### src/rtl/lcd_ram_write_arbiter.sv
// Round-robin A/B arbiter for the LCD RAM write port: request sampled at edge N is written and acked in cycle N+1; requests wait while busy.
// Define LCD_ARB_CLEAR_EN to include the FILL_CHAR clear sequencer; without it busy/clear_done stay low.
module lcd_ram_write_arbiter #(
  parameter int                ADDR_W    = 6,
  parameter int                DATA_W    = 8,
  parameter logic [DATA_W-1:0] FILL_CHAR = 8'h20
) (
  input  logic              clk,
  input  logic              rst_n,
  input  logic              a_req,
  input  logic [ADDR_W-1:0] a_addr,
  input  logic [DATA_W-1:0] a_data,
  output logic              a_ack,
  input  logic              b_req,
  input  logic [ADDR_W-1:0] b_addr,
  input  logic [DATA_W-1:0] b_data,
  output logic              b_ack,
  input  logic              clear_start,
  output logic              busy,
  output logic              clear_done,
  output logic              ram_we,
  output logic [ADDR_W-1:0] ram_addr,
  output logic [DATA_W-1:0] ram_d
);

  logic              r_we, r_a_ack, r_b_ack, r_busy, r_done, r_last_b;
  logic [ADDR_W-1:0] r_addr;
  logic [DATA_W-1:0] r_d;

  logic              w_we, w_a_ack, w_b_ack, w_busy, w_done, w_last_b_nxt;
  logic [ADDR_W-1:0] w_addr;
  logic [DATA_W-1:0] w_d;
  logic              w_a_elig, w_b_elig, w_pick_a, w_pick_b;

  // A requester whose ack is showing this cycle has not yet seen it, so it is not re-granted.
  assign w_a_elig = a_req & ~r_a_ack;
  assign w_b_elig = b_req & ~r_b_ack;
  assign w_pick_a = w_a_elig & (~w_b_elig | r_last_b);
  assign w_pick_b = w_b_elig & ~w_pick_a;

`ifdef LCD_ARB_CLEAR_EN
  typedef enum logic {ST_ARB, ST_CLEAR} state_t;
  state_t            r_state, w_state_nxt;
  logic [ADDR_W-1:0] r_cnt, w_cnt_nxt;

  always_ff @(posedge clk or negedge rst_n) begin
    if (!rst_n) begin
      r_state <= ST_ARB;
      r_cnt   <= '0;
    end else begin
      r_state <= w_state_nxt;
      r_cnt   <= w_cnt_nxt;
    end
  end
`else
  logic w_unused;
  assign w_unused = ^{clear_start, FILL_CHAR};
`endif

  always_comb begin
    w_we         = w_pick_a | w_pick_b;
    w_addr       = r_addr;
    w_d          = r_d;
    w_a_ack      = w_pick_a;
    w_b_ack      = w_pick_b;
    w_last_b_nxt = w_pick_b | (r_last_b & ~w_pick_a);
    w_busy       = 1'b0;
    w_done       = 1'b0;
    if (w_pick_a) begin
      w_addr = a_addr;
      w_d    = a_data;
    end else if (w_pick_b) begin
      w_addr = b_addr;
      w_d    = b_data;
    end
`ifdef LCD_ARB_CLEAR_EN
    w_state_nxt = r_state;
    w_cnt_nxt   = r_cnt;
    case (r_state)
      ST_ARB: begin
        // r_busy is still high in the final clear cycle, which blocks a restart there.
        if (clear_start && !r_busy) begin
          w_state_nxt  = ST_CLEAR;
          w_cnt_nxt    = ADDR_W'(1);
          w_we         = 1'b1;
          w_addr       = '0;
          w_d          = FILL_CHAR;
          w_a_ack      = 1'b0;
          w_b_ack      = 1'b0;
          w_last_b_nxt = r_last_b;
          w_busy       = 1'b1;
        end
      end
      ST_CLEAR: begin
        w_cnt_nxt    = r_cnt + ADDR_W'(1);
        w_we         = 1'b1;
        w_addr       = r_cnt;
        w_d          = FILL_CHAR;
        w_a_ack      = 1'b0;
        w_b_ack      = 1'b0;
        w_last_b_nxt = r_last_b;
        w_busy       = 1'b1;
        if (&r_cnt) begin
          w_done      = 1'b1;
          w_state_nxt = ST_ARB;
        end
      end
      default: w_state_nxt = ST_ARB;
    endcase
`endif
  end

  always_ff @(posedge clk or negedge rst_n) begin
    if (!rst_n) begin
      r_we     <= 1'b0;
      r_addr   <= '0;
      r_d      <= '0;
      r_a_ack  <= 1'b0;
      r_b_ack  <= 1'b0;
      r_busy   <= 1'b0;
      r_done   <= 1'b0;
      r_last_b <= 1'b1;
    end else begin
      r_we     <= w_we;
      r_addr   <= w_addr;
      r_d      <= w_d;
      r_a_ack  <= w_a_ack;
      r_b_ack  <= w_b_ack;
      r_busy   <= w_busy;
      r_done   <= w_done;
      r_last_b <= w_last_b_nxt;
    end
  end

  assign ram_we     = r_we;
  assign ram_addr   = r_addr;
  assign ram_d      = r_d;
  assign a_ack      = r_a_ack;
  assign b_ack      = r_b_ack;
  assign busy       = r_busy;
  assign clear_done = r_done;

endmodule

### config.mk
export PLATFORM = ihp-sg13g2
export DESIGN_NAME = lcd_ram_write_arbiter
export DESIGN_NICKNAME = d
export VERILOG_FILES = /design/src/rtl/lcd_ram_write_arbiter.sv
export SDC_FILE = /design/constraint.sdc
export NUM_CORES = 1
export LEC_CHECK = 0
export ABC_AREA = 1
export ABC_CLOCK_PERIOD_IN_PS = 1800
export BUFFER_PORTS_ARGS = -buffer_cell sg13g2_buf_4
export CORE_UTILIZATION = 45
export CTS_CLUSTER_DIAMETER = 80
export DETAILED_ROUTE_END_ITERATION = 10
export MAX_ROUTING_LAYER = Metal4
export PLACE_DENSITY = 0.79
export SLEW_MARGIN = 5
export SYNTH_ARGS = -nofsm -noshare
export SYNTH_HDL_FRONTEND = slang
export SYNTH_SLANG_ARGS = --single-unit
### constraint.sdc
create_clock -name clk -period 1.8 [get_ports clk]
set_input_delay 0.36 -clock clk [delete_from_list [all_inputs] [get_ports clk]]
set_output_delay 0.36 -clock clk [all_outputs]
set_load 0.05 [all_outputs]
# Word level (Yosys, flattened, before mapping)
# Cells that the tools add are included.
[classes] n_reduce_logical=1 muxes=4 bitwise=12
[ops] operator="$mux W8" count=2
[ops] operator="$mux W6" count=2
[ops] operator="$and A1 B1 Y1" count=5
[ops] operator="$not A1 Y1" count=4
[ops] operator="$or A1 B1 Y1" count=3
[ops] operator="$reduce_bool A2 Y1" count=1
[word_totals] inputBits=33 out_inout_bits=19 word_cells=23 ff_bits=18

# Logic depth before layout (Yosys ltp)
# Gate-level depths: netlist (run 1).
[logic_depth] depth_word=9 mapped_depth=8 depth_no_buf=7

# Least setup slack after synthesis (run 1)
# Ideal clock, no wire load.
[synth_path] path_type="input to register" start="input port a_req" end="register r_addr[2], in the netlist ram_addr[2]" arrival_time_ns=0.846 setup_time_ns=0.118 path_buffers=1 path_slack_ns=0.836 t_required_ns=1.682 stages=7 cell_sequence="nand2_2 -> inv_4 -> nand2_2 -> buf_8 -> nor2b_2 -> nor2b_1 -> nand2_1"
[synth_between] elab_chain_len=5 elab_cells_between_ends=6 classes_between="mux: 1; bitwise: 4; reduce/logical: 1"
[synth_rtl] item="from (decl)" line_no="10" source="input logic a_req,"
[synth_rtl] item="$and A1 B1 Y1 (*)" line_no="36" source="assign w_a_elig = a_req & ~r_a_ack;"
[synth_rtl] item="$and A1 B1 Y1 (*)" line_no="38" source="assign w_pick_a = w_a_elig & (~w_b_elig | r_last_b);"
[synth_rtl] item="$not A1 Y1" line_no="39" source="assign w_pick_b = w_b_elig & ~w_pick_a;"
[synth_rtl] item="$and A1 B1 Y1" line_no="39"
[synth_rtl] item="$reduce_bool A2 Y1 (no line)"
[synth_rtl] item="to (signal assigned)" line_no="125" source="r_addr <= w_addr;"
[synth_rtl] item="to (decl)" line_no="27" source="logic [ADDR_W-1:0] r_addr;"
# Every way passes the cells marked *; elsewhere a longest branch is shown, timed or not.
# A chain may end at the register's enable or synchronous reset.

# Final worst setup path (run 1)
[layout_path] start="register r_b_ack, in the netlist b_ack" end="register r_addr[5], in the netlist ram_addr[5]"
[layout_between] elab_chain_len=8 elab_cells_between_ends=9 classes_between="mux: 1; bitwise: 7; reduce/logical: 1"
[layout_rtl] item="from (decl)" line_no="26" source="logic r_we, r_a_ack, r_b_ack, r_busy, r_done, r_last_b;"
[layout_rtl] item="from (signal assigned)" line_no="128" source="r_b_ack <= w_b_ack;"
[layout_rtl] item="$not A1 Y1 (*)" line_no="37" source="assign w_b_elig = b_req & ~r_b_ack;"
[layout_rtl] item="$and A1 B1 Y1 (*)" line_no="37"
[layout_rtl] item="$not A1 Y1" line_no="38"
[layout_rtl] item="$or A1 B1 Y1" line_no="38"
[layout_rtl] item="$and A1 B1 Y1" line_no="38"
[layout_rtl] item="$not A1 Y1" line_no="39"
[layout_rtl] item="$and A1 B1 Y1" line_no="39"
[layout_rtl] item="$reduce_bool A2 Y1 (no line)"
# Marked as above.

==> metrics, run 1 <==
status=finished clean; drt pass-1 iters=4; placement-stage worst setup slack=about 0.6 ns; Cells after Synth=107; Final Slew Violations=0; part of the Yosys area used for sequential elements=0.507; Most common cell on crit path=nand2_1; Setup TNS Final=0 ns; portion of total power attributed to the clock network=0.123; setup slack after layout=0.797 ns; Cell Pwr Density=480 nW/um2; root buffer cell=buf_2; Critical Path End Type=flip-flop; most frequent cell after synthesis=nand3_1; count of max-cap constraint violations=0; post-synth design cell area=1740 um2; aggregate global-route resource usage=0.0842; cell class contributing the biggest share of worst-path delay=simple AND/OR/NAND/NOR gates; number of hold-repair buffers added at the cts stage=0; min cycle time layout=1.00 ns; number of routed nets with antenna violations=0; worst-case clock buffer depth=2; vias in the first global route=903; Final Hold Fails=0; via count=851; DR vias/cell=about 5.1; routed wire length per instance=22.7 um; number of nets in the finished design=about 200; clock-pin slew reported for the worst setup and hold paths after clock tree synthesis=0.06 ns; WP data required=between 1.5 and 2 ns; syn avg cell area=16.3 um2; core area=3740 um2; row count=16; wire length on Metal3=between 1500 and 2000 um; Yosys warning total=1; register-to-register setup slack=0.80 ns; Skew-Pair Late Insertion Delay=0.19 ns; type of the setup path with the least slack=flip-flop to flip-flop; largest stage delay on the critical path=0.20 ns; Period Utilization, post-route=0.557; highest-delay cell along the critical path=dfrbpq_1; number of DRC violations after detailed-routing iteration 0=30; power consumption=1.18 mW; Die W=97.2 um; # Taps=0; number of cells in the design after placement=roughly 160; cell leakage power=101 nW; Seq pwr share=0.557; final weighted congestion of routability-driven global placement=0.681; top area cells in the synthesized netlist=dfrbpq_1, nand3_1, nor2b_1, nand2_1, buf_8; leading cell types by count after synthesis=nand3_1, nor2b_1, dfrbpq_1; effective utilization at floorplan=0.465; io pins=52; crit path max fanout=8; buffering stage count on the worst path with inverters included=2; class of the tightest hold or removal check=flip-flop to flip-flop; share of the synthesized area in the top cell type=0.507; biggest area consumer among synthesized cells=dfrbpq_1; Worst-Margin Slew=0.197 ns; growth of design area from synthesis to finish=41.1%; relative slew slack=0.921; pin count of the biggest net entering global routing=9; number of resized instances in the post-cts repair step=0; highest achievable clock rate=997 MHz; count of state elements after synthesis=18; critical path data arrival time=1.07 ns; wire length reported by the detailed router=3760 um; switching power of the nets=about 330 uW; Remaining Overflow, GRT=0; Cell Count, Final, Fillers Out=166; die outline area=9440 um2; fraction of power spent switching nets=0.280; final setup skew=0.00445 ns; number of antenna violations at the first check in global routing=0; die height=97.2 um; peak supply drop=approximately 5700 uV; total setup violations reported at the end of the flow=0; Internal Power=roughly 850 uW; CTS tree=done; detailed-routing wirelength on Metal2=2020 um; number of port buffers=48; total number of H-tree levels=2; Metal4 wire length=59 um; number of distinct library cell variants in the gate-level netlist after synthesis=14; number of sinks driven by the clock tree=18; setup repair after global routing missed its margin=false; logic gate share of total power=0.320; type of element launching the critical path=flip-flop; HPWL after detailed placement=a little over 3000 um; antenna cell count=0; cells along the critical path=inv_1, nand2_2, nand2_1, buf_1, nand3_1, nand2_1; max-fanout violation count=0; share of cells above drive strength 1=0.386; primary flip-flop cell chosen by synthesis mapping=dfrbpq_1; wire length of the first global-routing pass=approximately 6000 um; number of buffers inserted during clock tree synthesis=5; post-CTS setup buffer count=0; fill cell count=188; drt drc=0
## layout make-up
type	instances	area, um2	area share
Inverter	4	32.7	0.0133
Tie cell	2	14.5	0.00591
Multi-Input combinational cell	77	700	0.285
Timing Repair Buffer	58	769	0.313
Clock inverter	2	10.9	0.00443
Clock buffer	5	45.4	0.0185
Sequential cell	18	882	0.359
## registers in the layout, summed over array words and instances (netlist names)
signal	count
ram_d	8
ram_we	1
ram_addr	6
a_ack	1
b_ack	1
r_last_b	1
## cell families (layout without fill, tap and decap cells)
family / Yosys count / in the layout / synth area share
AND/OR/NAND/NOR: 76 / 76 / 0.395
buffers and inverters: 11 / 69 / 0.0865
other: 1 / 2 / 0.00417
AO/OA/AOI/OAI: 1 / 1 / 0.00730
flip-flops: 18 / 18 / 0.507
## power groups by stage
stage	Sequential, mW	Combinational (mW)	Clock (mW)
global placement	0.663	0.378	0
global route	0.663	0.404	0.166
finish	0.657	0.377	0.145
CTS	0.658	0.382	0.149
detailed placement	0.665	0.381	0
floorplan	0.778	0.126	0
## cell usage in the layout (no fill, tap or decap), drive strengths merged
master / count
dfrbpq: 18
tielo: 2
nor2: 1
a21o: 1
inv: 6
nand2: 18
nor2b: 27
nand3: 30
buf: 63
## per-layer routing
layer,part of all wire,up-vias,global-route usage
Metal5,0,-,-
Metal4,0.016,0,0
Metal3,0.45,11,0.0957
Metal2,0.54,364,0.153
Metal1,-,476,-
## worst register-to-register path: stages (launching register included)
cell,delay [ns]
dfrbpq_1,0.20
inv_1,0.05
nand2_2,0.10
nand2_1,0.16
buf_1,0.20
nand3_1,0.11
nand2_1,0.05
## worst paths after layout
kind / cells after the start / from / to
min: 1 / r_last_b / r_last_b
min reg2reg: 1 / r_last_b / r_last_b
max in group asynchronous: 2 / rst_n / ram_d[0]
min in group asynchronous: 1 / rst_n / ram_addr[2]
max: 6 / b_ack / ram_addr[5]
max reg2reg: 6 / b_ack / ram_addr[5]
## per-stage QoR
stage | hold WS (ns) | area, um2 | utilization
global placement | 0.302 | 2400 | 0.641
detailed placement | 0.308 | 2400 | 0.641
finish | 0.319 | 2450 | 0.656
CTS | 0.324 | 2450 | 0.656
global route | 0.312 | 2450 | 0.656
floorplan | 0.292 | 1750 | -
Note: power is estimated with default switching activity, not from simulation.
==> inputs of run 2 (changes only) <==
ABC_CLOCK_PERIOD_IN_PS = 1030   (was 1800)
clock period = 1.03 ns   (was 1.8 ns; I/O delays follow)
==> run 2 against run 1 <==
Net effect:
- total power rose by 76%
- fmax increased by 10%
- final area up 0.96%
- clock power rose by 81%
- combinational power rose by 77%
- die area unchanged
- sequential share of layout area decreased by 0.34 points
- largest cell class unchanged
==> metrics, run 2 (same netlist as run 1, synthesis figures left out) <==
routed wire length per instance=23.0 um; buffering stage count on the worst path with inverters included=2; cell leakage power=101 nW; critical path data arrival time=between 0.9 and 1 ns; number of port buffers=48; share of cells above drive strength 1=0.411; Worst Hold End=ram_addr[4]; vias in the first global route=948; highest-delay cell along the critical path=dfrbpq_1; cell class contributing the biggest share of worst-path delay=simple AND/OR/NAND/NOR gates; highest achievable clock rate=roughly 1100 MHz; growth of design area from synthesis to finish=42.4%; max-fanout violation count=0; Final Slew Violations=0; largest stage delay on the critical path=~0.19 ns; wire length of the first global-routing pass=6180 um; drt pass-1 iters=4; fin util=0.662; crit path max fanout=8; final weighted congestion of routability-driven global placement=0.675; Metal4 wire length=18 um; DR vias/cell=5.03; Skew-Pair Late Insertion Delay=0.19 ns; wire length on Metal3=1710 um; # Taps=0; Die W=between 90 and 100 um; placement-stage worst setup slack=about 0.036 ns; R2R Path End=ram_addr[5]; Min-Delay Startpoint=b_addr[4]; number of hold-repair buffers added at the cts stage=0; HPWL after detailed placement=3240 um; total setup violations reported at the end of the flow=0; type of element launching the critical path=flip-flop; count of max-cap constraint violations=0; root buffer cell=buf_2; top routing layer in use=Metal4; io pins=52; Final Hold Fails=0; placement-stage cell area=2420 um2; Setup TNS Final=0 ns; number of sinks driven by the clock tree=18; post-CTS setup buffer count=0; reg-to-reg critical path startpoint=b_ack; number of buffers inserted during clock tree synthesis=5; detailed-routing wirelength on Metal2=2140 um; via count=about 850; setup slack after layout=0.119 ns; drt drc=0; number of resized instances in the post-cts repair step=0; Largest register FFs=8; setup repair after global routing missed its margin=false; depth of the worst register-to-register path=7; worst-case clock buffer depth=2; relative slew slack=0.919; class of the tightest hold or removal check=input port to flip-flop; commonest non-fill, non-tap cell in the layout=buf_4; type of the setup path with the least slack=flip-flop to flip-flop; power consumption=2.08 mW; Critical Path End Type=flip-flop; peak supply drop=9750 uV; clock-pin slew reported for the worst setup and hold paths after clock tree synthesis=0.06 ns; number of routed nets with antenna violations=0; die height=slightly below 100 um; number of nets in the finished design=201; Most common cell on crit path=nor2b_1; wire length reported by the detailed router=3870 um; status=finished clean; final setup skew=around 0.0063 ns; Remaining Overflow, GRT=0; Cell Pwr Density=839 nW/um2; row count=16; antenna cell count=0; min cycle time layout=between 0.9 and 1 ns; top library cells by usage in the layout, fill and taps aside=buf_4, nand3_1, nor2b_1; post-layout instance area=about 2500 um2; CTS tree=done; aggregate global-route resource usage=0.0866; Worst-Margin Slew=0.204 ns; pin count of the biggest net entering global routing=9; register-to-register setup slack=0.12 ns; effective utilization at floorplan=0.465; total number of H-tree levels=2; cells along the critical path=inv_1, nand3_1, nand2_2, buf_2, nor2b_1, nor2b_1, nand2_1; number of instances on the worst hold path=3; number of DRC violations after detailed-routing iteration 0=41; number of antenna violations at the first check in global routing=0; core area=3740 um2; WP data required=1.11 ns; die outline area=9440 um2; Period Utilization, post-route=0.884
==> run 2: cell types whose count changed in the layout (fill, tap and decap cells not counted), sizes merged <==
cell and delta:
buf +2
==> run 2: report_power, final <==
part	internal, mW	switching, mW
logic	0.285	0.382
clock network	0.102	0.160
registers	1.10	0.0492
==> run 2: cell type report <==
class                           count  area [um2]
Clock buffer                        5        45.4
Clock inverter                      2        10.9
Fill cell                         184        1270
Inverter                            4        32.7
Multi-Input combinational cell     77         700
Sequential cell                    18         882
Tie cell                            2        14.5
Timing Repair Buffer               60         793
==> run 2: worst max path at each step <==
stage          startpoint           to  slack [ns]  cells after the start
2_1_floorplan       a_ack  ram_addr[2]        0.08                      8
3_3_place_gp        a_req  ram_addr[0]        0.07                      8
3_5_place_dp        b_req     ram_d[5]        0.04                      7
4_1_cts             b_ack     ram_d[4]        0.08                      6
5_1_grt             b_ack     ram_d[2]        0.03                      7
6_report            b_ack  ram_addr[5]        0.12                      7
==> run 2: worst min-delay path, cell delays in order <==
cell	delay, ns
buf_4	0.06
nand3_1	0.04
nand2_1	0.04
==> run 2: through the flow <==
stage	hold WS (ns)	std cells
6_report	0.178	168
5_1_grt	0.161	168
4_1_cts	0.178	168
3_5_place_dp	0.307	161
3_3_place_gp	0.303	161
2_1_floorplan	0.292	108
==> run 2: layer usage <==
metal,vias to the layer above,global-route usage
Metal4,0,0
Metal2,358,0.163
Metal3,8,0.0945
Metal5,-,-
Metal1,479,-
